## config.mk

```make
export PLATFORM = asap7
export DESIGN_NAME = key_conditioner
export DESIGN_NICKNAME = d
export VERILOG_FILES = /design/src/rtl/key_pkg.sv /design/src/rtl/key_debounce.sv /design/src/rtl/key_conditioner.sv
export SDC_FILE = /design/constraint.sdc
export NUM_CORES = 1
export LEC_CHECK = 0
export ABC_AREA = 1
export BUFFER_PORTS_ARGS = -buffer_cell BUFx2_ASAP7_75t_R
export CAP_MARGIN = 10
export CORE_AREA = 2 2 16.8 17
export CORNER = WC
export CTS_CLUSTER_DIAMETER = 30
export DETAILED_ROUTE_END_ITERATION = 10
export DIE_AREA = 0 0 18.8 19
export PLACE_DENSITY_LB_ADDON = 0.15
export REMOVE_ABC_BUFFERS = 1
export SETUP_SLACK_MARGIN = 30.0
export SYNTH_ARGS = -nofsm -noshare
export SYNTH_HDL_FRONTEND = slang
export SYNTH_SLANG_ARGS = --single-unit
export TNS_END_PERCENT = 100
```

## constraint.sdc

```tcl
# times in ps, capacitances in fF
create_clock -name clk -period 1610 [get_ports clk]
set_clock_uncertainty 10 [all_clocks]
set_input_delay 241.5 -clock clk [delete_from_list [all_inputs] [get_ports clk]]
set_output_delay 241.5 -clock clk [all_outputs]
set_load 1 [all_outputs]
```

## src/rtl/key_pkg.sv

```systemverilog
// Shared types and constants for the push-button conditioning block:
// debounce FSM states, key bit positions, default timing and press arbitration.
package key_pkg;

  localparam int NUM_KEYS = 4;

  localparam int KEY_MENU = 0;
  localparam int KEY_L1   = 1;
  localparam int KEY_L2   = 2;
  localparam int KEY_L3   = 3;

  // 20 ms debounce and 1 s tick at a 100 MHz clock.
  localparam int DB_CYCLES_DEFAULT   = 2000000;
  localparam int TICK_CYCLES_DEFAULT = 100000000;

  typedef enum logic [1:0] {
    RELEASED     = 2'd0,
    PRESS_WAIT   = 2'd1,
    PRESSED      = 2'd2,
    RELEASE_WAIT = 2'd3
  } key_state_t;

  // Keep only the highest-priority press: menu > level3 > level2 > level1.
  function automatic logic [NUM_KEYS-1:0] arbitrate(input logic [NUM_KEYS-1:0] ev);
    logic [NUM_KEYS-1:0] grant;
    grant = '0;
    if (ev[KEY_MENU])    grant[KEY_MENU] = 1'b1;
    else if (ev[KEY_L3]) grant[KEY_L3]   = 1'b1;
    else if (ev[KEY_L2]) grant[KEY_L2]   = 1'b1;
    else if (ev[KEY_L1]) grant[KEY_L1]   = 1'b1;
    return grant;
  endfunction

endpackage

```

## src/rtl/key_debounce.sv

```systemverilog
// One push-button channel: 2-flop synchroniser, debounce FSM with a
// saturating stability counter, debounced level and a single-cycle press event.
module key_debounce
  import key_pkg::*;
#(
  parameter int DB_CYCLES = DB_CYCLES_DEFAULT
) (
  input  logic clk,
  input  logic rst,
  input  logic key_raw,
  output logic key_level,
  output logic press_event
);

  localparam int CW = $clog2(DB_CYCLES + 1);
  localparam logic [CW-1:0] CNT_LAST = CW'(DB_CYCLES - 1);
  localparam logic [CW-1:0] CNT_MAX  = '1;

  logic       sync_meta;
  logic       sync_q;
  key_state_t state_q, state_d;
  logic [CW-1:0] cnt_q, cnt_d, cnt_inc;

  // NOTE: sequential state uses non-blocking assignments so every flop samples
  // its pre-edge inputs; blocking here would collapse the synchroniser to one stage.
  always_ff @(posedge clk or posedge rst) begin
    if (rst) begin
      sync_meta <= 1'b0;
      sync_q    <= 1'b0;
    end else begin
      sync_meta <= key_raw;
      sync_q    <= sync_meta;
    end
  end

  always_ff @(posedge clk or posedge rst) begin
    if (rst) begin
      state_q <= RELEASED;
      cnt_q   <= '0;
    end else begin
      state_q <= state_d;
      cnt_q   <= cnt_d;
    end
  end

  assign cnt_inc = (cnt_q == CNT_MAX) ? cnt_q : cnt_q + CW'(1);

  always_comb begin
    // NOTE: every output of this block gets a default first; a path that left
    // one unassigned would infer a latch.
    state_d     = state_q;
    cnt_d       = cnt_q;
    press_event = 1'b0;
    case (state_q)
      RELEASED: begin
        if (sync_q) begin
          state_d = PRESS_WAIT;
          cnt_d   = '0;
        end
      end
      PRESS_WAIT: begin
        if (!sync_q) begin
          state_d = RELEASED;
        end else if (cnt_q == CNT_LAST) begin
          state_d     = PRESSED;
          press_event = 1'b1;
        end else begin
          cnt_d = cnt_inc;
        end
      end
      PRESSED: begin
        if (!sync_q) begin
          state_d = RELEASE_WAIT;
          cnt_d   = '0;
        end
      end
      RELEASE_WAIT: begin
        if (sync_q) begin
          state_d = PRESSED;
        end else if (cnt_q == CNT_LAST) begin
          state_d = RELEASED;
        end else begin
          cnt_d = cnt_inc;
        end
      end
      default: state_d = RELEASED;
    endcase
  end

  // A key counts as down until its release has itself been debounced.
  assign key_level = (state_q == PRESSED) || (state_q == RELEASE_WAIT);

endmodule

```

## src/rtl/key_conditioner.sv

```systemverilog
// Four debounced push-buttons with prioritised single-cycle press pulses
// and a free-running seconds tick.
module key_conditioner
  import key_pkg::*;
#(
  parameter int DB_CYCLES   = DB_CYCLES_DEFAULT,
  parameter int TICK_CYCLES = TICK_CYCLES_DEFAULT
) (
  input  logic       clk,
  input  logic       rst,
  input  logic [3:0] key_raw,
  output logic       menu_pulse,
  output logic       level1_pulse,
  output logic       level2_pulse,
  output logic       level3_pulse,
  output logic [3:0] key_level,
  output logic       sec_tick
);

  localparam int TW = (TICK_CYCLES > 1) ? $clog2(TICK_CYCLES) : 1;
  localparam logic [TW-1:0] TICK_LAST = TW'(TICK_CYCLES - 1);

  logic [NUM_KEYS-1:0] press_event;
  logic [NUM_KEYS-1:0] pulse_q;
  logic [TW-1:0]       tick_cnt;

  for (genvar k = 0; k < NUM_KEYS; k++) begin : g_key
    key_debounce #(
      .DB_CYCLES(DB_CYCLES)
    ) u_debounce (
      .clk        (clk),
      .rst        (rst),
      .key_raw    (key_raw[k]),
      .key_level  (key_level[k]),
      .press_event(press_event[k])
    );
  end

  // Losing simultaneous presses are dropped, so the register is one-hot or zero.
  always_ff @(posedge clk or posedge rst) begin
    if (rst) pulse_q <= '0;
    else     pulse_q <= arbitrate(press_event);
  end

  assign menu_pulse   = pulse_q[KEY_MENU];
  assign level1_pulse = pulse_q[KEY_L1];
  assign level2_pulse = pulse_q[KEY_L2];
  assign level3_pulse = pulse_q[KEY_L3];

  always_ff @(posedge clk or posedge rst) begin
    if (rst)                    tick_cnt <= '0;
    else if (tick_cnt == TICK_LAST) tick_cnt <= '0;
    else                        tick_cnt <= tick_cnt + TW'(1);
  end

  assign sec_tick = (tick_cnt == TICK_LAST);

endmodule
```

Word level (Yosys, flattened, before mapping). Index checks and enable logic that the tools add are counted.

Flip-flop bits (word level): 131. Bits in latches: 0. Memory bits (writable): 0. Bits in read-only memories: 0. Output and inout port bits: 9. Memories kept: 0.

$add $sub $neg: 5. $mul: 0. Div/mod/pow operators: 0. Magnitude comparators: 0. Equality and inequality tests: 45. Shifts and indexed selects: 0. Muxes and demuxes: 76. Bitwise logic cells: 0. Reduce and logical (&&, ||, !) cells: 16.

Operator list (number): 21-bit two-way mux (24); 21-bit one-hot mux with 4 select lines (4); 21-bit == test (second input constant) (8); 21-bit by 1-bit adder with 21-bit output (second input constant) (4); 2-bit two-way mux (25); 2-bit one-hot mux with 4 select lines (4); 4-bit AND reduction (8); 27-bit by 1-bit adder with 27-bit output (second input constant) (1); 27-bit == test (second input constant) (1); 27-bit two-way mux (1); 1-bit two-way mux (17); 2-bit == test (second input constant) (8); 2-bit by 1-bit inequality test with 1-bit output (second input constant) (8); 2-bit inequality test (second input constant) (8); 3-bit by 1-bit inequality test with 1-bit output (second input constant) (4); 3-bit inequality test (second input constant) (4); 2-bit by 1-bit == test with 1-bit output (second input constant) (4); 2-bit zero test (4); 1-bit logical OR (4); 3-bit two-way mux (1).

Logic depth before layout (Yosys ltp). Gate-level depths: netlist of the first run.

Depth in word-level cells: 8. Gate-level depth with buffers: 11. Depth with buffers taken out: 9.

Hierarchy. A second synthesis of the first run with hierarchy kept.

Cells, all modules: 1250. Area total of the unflattened synthesis: 161.124 µm².

By module, submodules not included: key_debounce (g_key[0].u_debounce ...) (times used 3, cells an instance 263, area each 33.140 µm², seq. area each 9.477 µm²); key_debounce (g_key[3].u_debounce) (times used 1, cells an instance 259, area each 32.965 µm², seq. area each 9.477 µm²); key_conditioner (times used 1, cells an instance 202, area each 28.737 µm², seq. area each 11.751 µm²).

Worst setup path before layout of the first run. No wires, ideal clock.

Path kind: register -> output. From: register tick_cnt[0]. To: output sec_tick. Arrival time: 308.0 ps. Required time: 1358.5 ps. Path slack: 1050.5 ps. Cell stages (with the launch flop): 7. Path buffers: 0. Cell sequence: DFFASRHQNx1 NOR2x1 NAND2x1 NOR2x1 AND2x2 INVx1 NOR2x1.

Longest elaborated chain between the ends: 1.

Ends and longest elaborated chain: start, declared (RTL line key_conditioner.sv:25) `logic [TW-1:0] tick_cnt;`; start signal, assigned (RTL line key_conditioner.sv:53) `else tick_cnt <= tick_cnt + TW'(1);`; 27-bit == test (RTL line key_conditioner.sv:56) `assign sec_tick = (tick_cnt == TICK_LAST);`; end, declared (RTL line key_conditioner.sv:17) `output logic sec_tick`.

Every way passes these cells.

Final worst setup path of the first run. Ends and elaborated chain as after synthesis.

==> flow_summary.yaml, run 1 <==
outcome:
  status: "finished, final reports clean"
detailed_routing:
  vias_per_cell: 6.642
  drt_iter0_markers: 154
  wirelength_um: 2206
  vias: 8907
  route.detailed.drc: 0
  firstDrtPassIters: 4
  route.m3.wl_um: 1137
  antenna_left: 0
  wl_m2_um: 887
  m4_length_um: 155
  drt-wirelength-per-cell_um: 1.645
synth:
  netlist_instances: 1083
  seq_area_frac_synth_pct: 35.61
  synth_seq_cells: 131
  yosys-top-cells-area: "DFFASRHQNx1 36%, NAND2x1 13%, OAI21x1 10%"
  synth_area_leader_cell: "DFFASRHQNx1"
  yosysWarnings: 1
  synth.top_cell.area_share_pct: 35.61
  avgSynthCellArea_um2: 0.1288
  syn_area_um2: 139.4
  async_reset_ff_share_pct: 100.0
  synth.distinct_cells: 28
  synth_ff_type: "DFFASRHQNx1"
timing:
  fin_tns_setup_ps: 0
  period_share_pct: 46.87
  finalWorstSetupSlack_ps: 855.4
  fmaxAchievable_mhz: 1325
  final.min_clock_period_ps: 754.6
  slew-limit-headroom_pct: 13.11
  setup_violations: 0
  holdWs_ps: 56.78
  worstMarginPinSlew_ps: 278.0
  hold_viol_final: 0
  grt_setup_unrepaired: "no"
  slew_violations: 0
setup_path:
  cp.arrival_ps: 503
  cp_max_fo: 8
  path_class: "reg -> out"
  start_kind: "flip-flop"
  required_ps: 1359
  cp-end-kind: "primary output"
  startpoint: "tick_cnt[0]"
  worstReg2RegStart: "g_key[0].u_debounce.cnt_q[2]"
  reg2reg_depth: 8
global_route:
  grtUsageTotal_pct: 7.815
  grt_pass1_vias: 8349
  grt_overflow_total: 0
  grt_pass1_wl_um: 3800
  grt_max_degree: 78
cts:
  clock_latency_ps: 124
  cts_num_sinks: 131
  ctsHoldBuffers: 0
  post-cts-setup-buffers: 0
  h-tree-depth: 4
  root_buffer: "BUFx4"
  cts-buffers-inserted: 17
  cts_buffer_depth: 2
  clkTransAtPathRegs_ps: 23
  post_cts_resized: 0
  cts_tree: "done"
floorplanning:
  dieHeight_um: 19
  die-width_um: 18.80
  ios: 15
  start_util_pct: 64.88
  std_cell_rows: 54
  die-area_um2: 357.2
  coreArea_um2: 214.9
min_path:
  hold_start: "g_key[0].u_debounce.sync_meta"
  min_path_cells: 1
  hp-class: "reg -> reg"
power_and_ir_drop:
  ir_drop_mv: 0.6883
  p_leak_nw: 1539
  p_per_area_nw_per_um2: 947.3
cells_and_area:
  syn2layout_area_growth_pct: 9.515
  final_util_pct: 71.05
  final_nets: 1227
  n_antenna_cell: 0
  fill_cells: 1216
  drive_above_1_share_pct: 13.95
placement:
  preCtsSetupSlack_ps: 978.0
  gp_congestion: 0.5714
  io_buffers: 14
  dp_hpwl_um: 1626
run:
  maxCapViolCount: 0
==> routing by layer <==
layer  GRT usage [%]  part of all wire [%]
M7                 0                     0
M6                 0                     0
M5             1.377                   1.2
M4             1.744                   7.0
M3             16.00                    52
M2             18.90                    40
==> synthesized netlist by cell type (6+ instances only) <==
| cell type | instances |
|---|---|
| AND2x2 | 49 |
| AND3x1 | 40 |
| AO21x1 | 21 |
| AOI21x1 | 23 |
| BUFx2 | 23 |
| BUFx3 | 6 |
| DFFASRHQNx1 | 131 |
| INVx1 | 158 |
| NAND2x1 | 202 |
| NAND3x1 | 49 |
| NOR2x1 | 149 |
| NOR3x1 | 24 |
| OA21x2 | 13 |
| OAI21x1 | 124 |
| XOR2x2 | 41 |
==> where the power goes <==
group	total (mW)	leakage [nW]	switching, mW	internal, mW
clock	0.0797	106	0.0299	0.0497
combinational	0.0157	1180	0.0105	0.00410
sequential	0.0492	250	0.00245	0.0465
total	0.145	1540	0.0428	0.100
==> kinds of logic (layout without fill, tap and decap cells) <==
kind of cell | after synthesis | in the layout | share of synthesized area [%]
AND/OR/NAND/NOR | 532 | 532 | 37.71
AO/OA/AOI/OAI | 183 | 183 | 14.75
flip-flops | 131 | 131 | 35.61
buffers and inverters | 192 | 212 | 6.828
other | 1 | 131 | 0.03137
XOR/XNOR | 44 | 44 | 5.061
==> registers in the layout (all words and copies together), names as in the netlist <==
register,flops
g_key.u_debounce.state_q,8
g_key.u_debounce.sync_meta,4
tick_cnt,27
g_key.u_debounce.cnt_q,84
pulse_q,4
g_key.u_debounce.sync_q,4
==> through the flow <==
step / power (mW) / area (um^2) / std cells
3_3_place_gp: 0.06576 / 147.4 / 1310
4_1_cts: 0.1457 / 152.7 / 1341
3_5_place_dp: 0.06593 / 147.4 / 1310
6_report: 0.1447 / 152.7 / 1341
2_1_floorplan: 0.06405 / 142.8 / 1183
5_1_grt: 0.1496 / 152.7 / 1341
==> worst paths after layout <==
check	to	slack (ps)
worst max-delay path	sec_tick	855
worst min-delay path	g_key[0].u_debounce.sync_q	57
worst max register to register	g_key[0].u_debounce.cnt_q[12]	967
worst min register to register	g_key[0].u_debounce.sync_q	57
max in group asynchronous	tick_cnt[21]	1209
min in group asynchronous	g_key[0].u_debounce.cnt_q[20]	153
==> layout by cell type (no fill, tap or decap), drive strengths merged, types with 3 or more instances in the layout <==
cell type,synthesis,layout
AOI21,23,23
NAND3,50,50
AND3,40,40
NOR2,153,153
DFFASRHQN,131,131
AO21,21,21
BUF,30,45
OA21,13,13
OAI21,124,124
AND2,49,49
NAND2,206,206
OR3,5,5
XNOR2,3,3
NOR3,24,24
AND4,4,4
XOR2,41,41
TIEHI,1,131
INV,162,167
==> final cells by class <==
type / instances / area (um^2) / area share (%)
Multi-Input combinational cell: 759 / 80.22 / 52.53
Tie cell: 131 / 5.730 / 3.752
Inverter: 162 / 7.217 / 4.726
Tap cell: 108 / 3.149 / 2.062
Clock buffer: 26 / 4.884 / 3.198
Clock inverter: 5 / 0.4228 / 0.2769
Timing Repair Buffer: 19 / 1.429 / 0.9356
Sequential cell: 131 / 49.66 / 32.52
==> worst max-delay path, stage by stage (launching register included) <==
cell and delay (ps):
DFFASRHQNx1 99, NOR2x1 36, NAND2x1 32, NOR2x1 53, AND2x2 61, INVx1 35
NOR2x1 28, BUFx2 34
No activity file was read; power rests on OpenSTA's default activity.
==> inputs of run 2 (changes only) <==
--- a/config.mk
+++ b/config.mk
@@ -8,11 +8,11 @@
 export ABC_AREA = 1
 export BUFFER_PORTS_ARGS = -buffer_cell BUFx2_ASAP7_75t_R
 export CAP_MARGIN = 10
-export CORE_AREA = 2 2 16.8 17
+export CORE_AREA = 2 2 17.7 17.9
 export CORNER = WC
 export CTS_CLUSTER_DIAMETER = 30
 export DETAILED_ROUTE_END_ITERATION = 10
-export DIE_AREA = 0 0 18.8 19
+export DIE_AREA = 0 0 19.7 19.9
 export PLACE_DENSITY_LB_ADDON = 0.15
 export REMOVE_ABC_BUFFERS = 1
 export SETUP_SLACK_MARGIN = 30.0
==> constraint.sdc (replaced) <==
# times in ps, capacitances in fF
create_clock -name clk -period 670 [get_ports clk]
set_clock_uncertainty 10 [all_clocks]
set_input_delay 100.5 -clock clk [delete_from_list [all_inputs] [get_ports clk]]
set_output_delay 100.5 -clock clk [all_outputs]
set_load 1 [all_outputs]
==> run 2 against run 1 <==
Compared with the run above: non-clock buffer count grew 15; cell area grew 0.89%; die area grew 9.8%; flip-flop and latch count is the same; setup slack lost 780 ps; core utilization shrank 8.0 points; first-iteration DRC count grew 2.6%; clock power grew 140%; critical path type unchanged; largest cell class unchanged; largest power group unchanged.
==> flow_summary.yaml, run 2 (synthesis results as in run 1) <==
power_and_ir_drop:
  switchingPower_uw: 107.7
  p_leak_nw: 1556
  p_per_area_nw_per_um2: 2232
  pwr-share-comb_pct: 10.9
  power_frac_seq_pct: 34.2
  ir_drop_mv: 1.455
  power_uw: 343.9
  swShare_pct: 31.33
  clockPowerShare_pct: 54.8
  p_int_uw: 234.6
timing:
  grt_setup_unrepaired: "no"
  final.min_clock_period_ps: 596.4
  fmaxAchievable_mhz: 1677
  slew_violations: 0
  holdWs_ps: 18.44
  worstMarginPinSlew_ps: 272.5
  slew-limit-headroom_pct: 14.84
  setup_violations: 0
  period_share_pct: 89.02
  hold_viol_final: 0
cells_and_area:
  final_common_cell: "NAND2x1"
  syn2layout_area_growth_pct: 10.49
  final_cell_mix: "202 x NAND2x1, 157 x INVx1, 148 x NOR2x1, 131 x DFFASRHQNx1, 131 x TIEHIx1"
  drive_above_1_share_pct: 15.13
  final_nets: 1242
  n_antenna_cell: 0
  largest_reg_flops: 84
  top_regs: "g_key.u_debounce.cnt_q (84), tick_cnt (27), g_key.u_debounce.state_q (8)"
  top_register: "g_key.u_debounce.cnt_q"
global_route:
  grt_pass1_wl_um: 3801
  grtUsageTotal_pct: 7.208
  grt_max_degree: 69
  grt_overflow_total: 0
  grt_pass1_vias: 8292
setup_path:
  cp_max_fo: 8
  cp.arrival_ps: 486
  r2r_slack_ps: 103
  crit_family: "simple AND/OR/NAND/NOR gates"
  path_class: "reg -> out"
  required_ps: 560
  cp.buffers_inverters: 2
  startpoint: "tick_cnt[0]"
  start_kind: "flip-flop"
  cp-end-kind: "primary output"
  crit_path_max_incr_delay_ps: 100
  cp_common_cell: "NOR2x1"
  worstReg2RegStart: "g_key[0].u_debounce.cnt_q[0]"
  slowest_stage: "DFFASRHQNx1"
  path_cells: "NOR2x1, NAND2x1, NOR2x2, AND2x2, INVx1, NOR2x1, BUFx2"
outcome:
  status: "finished, final reports clean"
cts:
  clock_latency_ps: 125
  clkTransAtPathRegs_ps: 24
  cts-buffers-inserted: 17
  cts_tree: "done"
  cts_buffer_depth: 2
  h-tree-depth: 4
  root_buffer: "BUFx4"
  cts_num_sinks: 131
floorplanning:
  die-area_um2: 392.0
  std_cell_rows: 58
  coreArea_um2: 244.4
  ios: 15
  start_util_pct: 57.06
  dieHeight_um: 19.90
  die-width_um: 19.70
detailed_routing:
  m4_length_um: 130
  vias: 8808
  wirelength_um: 2247
  firstDrtPassIters: 2
  wl_m2_um: 920
  antenna_left: 0
  route.m3.wl_um: 1163
  drt_iter0_markers: 158
  route.detailed.drc: 0
  drt-wirelength-per-cell_um: 1.646
  vias_per_cell: 6.453
placement:
  dp_hpwl_um: 1668
  gp_congestion: 0.5728
  io_buffers: 14
run:
  maxCapViolCount: 0
min_path:
  hp-class: "in -> async"
## run 2: per-stage QoR
| step | area (um^2) | util [%] | worst slack, ps | instances | TNS (ps) |
|---|---|---|---|---|---|
| global route | 154.1 | 63.04 | 41.55 | 1365 | 0 |
| detailed placement | 148.2 | 60.64 | 105.5 | 1325 | 0 |
| CTS | 154.0 | 63.02 | 52.52 | 1365 | 0 |
| floorplan | 142.8 | - | -63.29 | 1183 | -8291 |
| global placement | 148.2 | 60.64 | 116.7 | 1325 | 0 |
| finish | 154.1 | 63.04 | 73.55 | 1365 | 0 |
## run 2: what timing repair did
action / 4_1_cts / 5_1_grt
hold buffers: 8 / 0
gates resized for setup: 0 / 1
endpoints found under the setup margin: 0 / 1
setup buffers: 0 / 0
endpoints found under the hold margin: 4 / 0
## run 2: final timing paths
check,to,cells after the start
max in group asynchronous,g_key[0].u_debounce.cnt_q[6],3
max reg2reg,g_key[0].u_debounce.cnt_q[12],8
min in group clk,g_key[0].u_debounce.sync_meta,3
max,sec_tick,7
min,tick_cnt[17],2
min reg2reg,g_key[1].u_debounce.sync_q,1
## run 2: routing by layer
layer	GRT usage, %	up-vias	part of all wire, %
M1	-	3553	-
M2	16.55	4953	41
M3	15.33	268	52
M4	1.485	34	5.8
M5	1.536	0	1.4
M6	0	0	0
M7	0	-	0
## run 2: worst register-to-register path, stage by stage (launching register included)
cell	delay, ps
DFFASRHQNx1	111
NOR2x2	52
NAND2x2	51
NOR2x1	46
NAND3x1	53
NOR2x1	31
OAI21x1	112
NAND2x1	39
NAND2x1	27
## run 2: power by group through the flow
stage               clock, mW  sequential [mW]  combinational [mW]
finish                  0.189            0.118              0.0376
global route            0.198            0.118              0.0400
CTS                     0.192            0.118              0.0376
detailed placement          0            0.120              0.0368
global placement            0            0.120              0.0366
floorplan                   0            0.120              0.0319
## run 2: final cells by class
type,count,area [um^2]
clock buffers,23,4.432
clock inverters,9,0.8019
fillers,1399,90.32
inverters,162,7.217
multi-input cells,759,80.28
flip-flops and latches,131,49.66
well taps,116,3.383
tie cells,131,5.730
repair buffers,34,2.566
==> inputs of run 3 (changes only) <==
--- a/config.mk
+++ b/config.mk
@@ -8,11 +8,11 @@
 export ABC_AREA = 1
 export BUFFER_PORTS_ARGS = -buffer_cell BUFx2_ASAP7_75t_R
 export CAP_MARGIN = 10
-export CORE_AREA = 2 2 17.7 17.9
+export CORE_AREA = 2 2 16.9 17.1
 export CORNER = WC
 export CTS_CLUSTER_DIAMETER = 30
 export DETAILED_ROUTE_END_ITERATION = 10
-export DIE_AREA = 0 0 19.7 19.9
+export DIE_AREA = 0 0 18.9 19.1
 export PLACE_DENSITY_LB_ADDON = 0.15
 export REMOVE_ABC_BUFFERS = 1
 export SETUP_SLACK_MARGIN = 30.0
==> constraint.sdc (replaced) <==
# times in ps, capacitances in fF
create_clock -name clk -period 630 [get_ports clk]
set_clock_uncertainty 10 [all_clocks]
set_input_delay 94.5 -clock clk [delete_from_list [all_inputs] [get_ports clk]]
set_output_delay 94.5 -clock clk [all_outputs]
set_load 1 [all_outputs]
==> run 3 against run 2 <==
Compared with the run above: hold slack got worse by 7.2 ps; cell area increased by 0.16%; register-to-register slack got worse by 33 ps; flip-flop and latch count stayed put; sequential power is 6% higher; combinational power grew 6.9%; first-iteration DRC count decreased by 3.8%; die area is 7.9% lower; non-clock buffer count up 4; core utilization increased by 7.2 points; clock power is 7% higher; global-route usage increased by 0.66 points.
==> flow_summary.yaml, run 3 (synthesis results as in run 1) <==
setup_path:
  cp_max_fo: 4
  cp.arrival_ps: 461
  required_ps: 526
  cp-end-kind: "primary output"
  path_class: "reg -> out"
  path_cells: "NOR2x1, NAND2x1, NOR2x2, AND2x2, INVx1, NOR2x1, BUFx2"
  crit_family: "simple AND/OR/NAND/NOR gates"
  slowest_stage: "DFFASRHQNx1"
  crit_path_max_incr_delay_ps: 100
  cp.buffers_inverters: 2
  cp_common_cell: "NOR2x1"
  reg2reg_depth: 8
  cp.depth: 7
  start_kind: "flip-flop"
cts:
  root_buffer: "BUFx4"
  clkTransAtPathRegs_ps: 23
  clock_latency_ps: 126
  cts_buffer_depth: 2
  cts_num_sinks: 131
  cts-buffers-inserted: 17
  cts_tree: "done"
  h-tree-depth: 4
power_and_ir_drop:
  p_leak_nw: 1566
  p_per_area_nw_per_um2: 2391
  ir_drop_mv: 1.706
  power_uw: 368.9
timing:
  worstMarginPinSlew_ps: 268.4
  slew_violations: 0
  setup_violations: 0
  grt_setup_unrepaired: "no"
  hold_viol_final: 0
  final.min_clock_period_ps: 565.8
  holdWs_ps: 11.23
  period_share_pct: 89.81
  fmaxAchievable_mhz: 1767
  slew-limit-headroom_pct: 16.13
placement:
  gp_congestion: 0.5762
  io_buffers: 14
  dp_cells: 1321
  dp_hpwl_um: 1698
detailed_routing:
  wirelength_um: 2265
  antenna_left: 0
  vias: 8917
  route.detailed.drc: 0
  drt-wirelength-per-cell_um: 1.663
  drt_iter0_markers: 152
  firstDrtPassIters: 4
  vias_per_cell: 6.547
global_route:
  grtUsageTotal_pct: 7.868
  gr-usage-m4_pct: 1.705
  m2_usage_pct: 17.99
  grt_pass1_vias: 8476
  grt_overflow_total: 0
  grt_max_degree: 69
  grt_pass1_wl_um: 3873
  grt_util_m3_pct: 17.04
  top_usage_layer: "M2"
floorplanning:
  ios: 15
  std_cell_rows: 55
  start_util_pct: 63.46
  dieHeight_um: 19.10
  die-width_um: 18.90
  die-area_um2: 361.0
  coreArea_um2: 219.7
cells_and_area:
  top_register: "g_key.u_debounce.cnt_q"
  multi_input_area_um2: 80.28
  syn2layout_area_growth_pct: 10.67
  top_regs: "g_key.u_debounce.cnt_q (84), tick_cnt (27), g_key.u_debounce.state_q (8)"
  fin_cells: 1362
  final_common_cell: "NAND2x1"
  drive_above_1_share_pct: 15.34
  final_nets: 1246
  ff_latch_area_um2: 49.66
  final_cell_mix: "202 x NAND2x1, 157 x INVx1, 148 x NOR2x1, 131 x DFFASRHQNx1, 131 x TIEHIx1"
  n_antenna_cell: 0
  fill_cells: 1199
  largest_reg_flops: 84
run:
  maxCapViolCount: 0
min_path:
  hp-class: "in -> reg"
  min_path_cells: 3
outcome:
  status: "finished, final reports clean"
==> run 3: what timing repair did <==
| item | in CTS | in global routing |
|---|---|---|
| pin swaps | 0 | 0 |
| setup buffers | 0 | 2 |
| gates cloned | 0 | 0 |
| resized for setup | 1 | 0 |
| hold endpoints to repair | 4 | 0 |
| setup endpoints to repair | 1 | 1 |
| hold buffers | 8 | 0 |
==> run 3: through the flow <==
step	utilization (%)	worst slack [ps]	area, um^2	TNS (ps)
after floorplan	-	-97.29	142.8	-13071
after global placement	67.47	92.30	148.2	0
after detailed placement	67.47	80.51	148.2	0
after CTS	70.17	35.99	154.2	0
after global routing	70.23	34.71	154.3	0
final	70.23	64.17	154.3	0
==> run 3: metal layers <==
metal	vias up	wire length (um)
M1	3560	-
M2	4963	901
M3	367	1187
M4	27	152
M5	0	23
M6	0	0
M7	-	0
==> run 3: cell type report <==
cell class                 instances  share of cell area [%]
clock buffer                      26                   3.146
clock inverter                     5                  0.2834
inverter                         162                   4.677
multi-input combinational        759                   52.02
sequential                       131                   32.18
tap                              110                   2.079
tie                              131                   3.713
timing repair buffer              38                   1.899
==> run 3: worst paths after layout <==
check                      slack, ps                     startpoint                             to
setup / recovery                  64                    tick_cnt[0]                       sec_tick
hold / removal                    11                     key_raw[1]  g_key[1].u_debounce.sync_meta
setup reg to reg                  70   g_key[2].u_debounce.cnt_q[0]  g_key[2].u_debounce.cnt_q[14]
hold reg to reg                   52  g_key[1].u_debounce.sync_meta     g_key[1].u_debounce.sync_q
max in group asynchronous        412                            rst                   tick_cnt[21]
min in group asynchronous         16                            rst  g_key[1].u_debounce.cnt_q[10]
==> run 3: worst reg2reg max path: stages (launching register included) <==
cell and delay (ps):
DFFASRHQNx1 112, NOR2x2 42, NAND2x2 45, NOR2x2 44, NAND3x2 47, NOR2x1 34, AOI21x1 77, INVx3 75
OAI21x1 35
==> run 3: power by group <==
part	switching (mW)	internal, mW
registers	0.00609	0.119
logic	0.0273	0.0117
clock network	0.0773	0.126
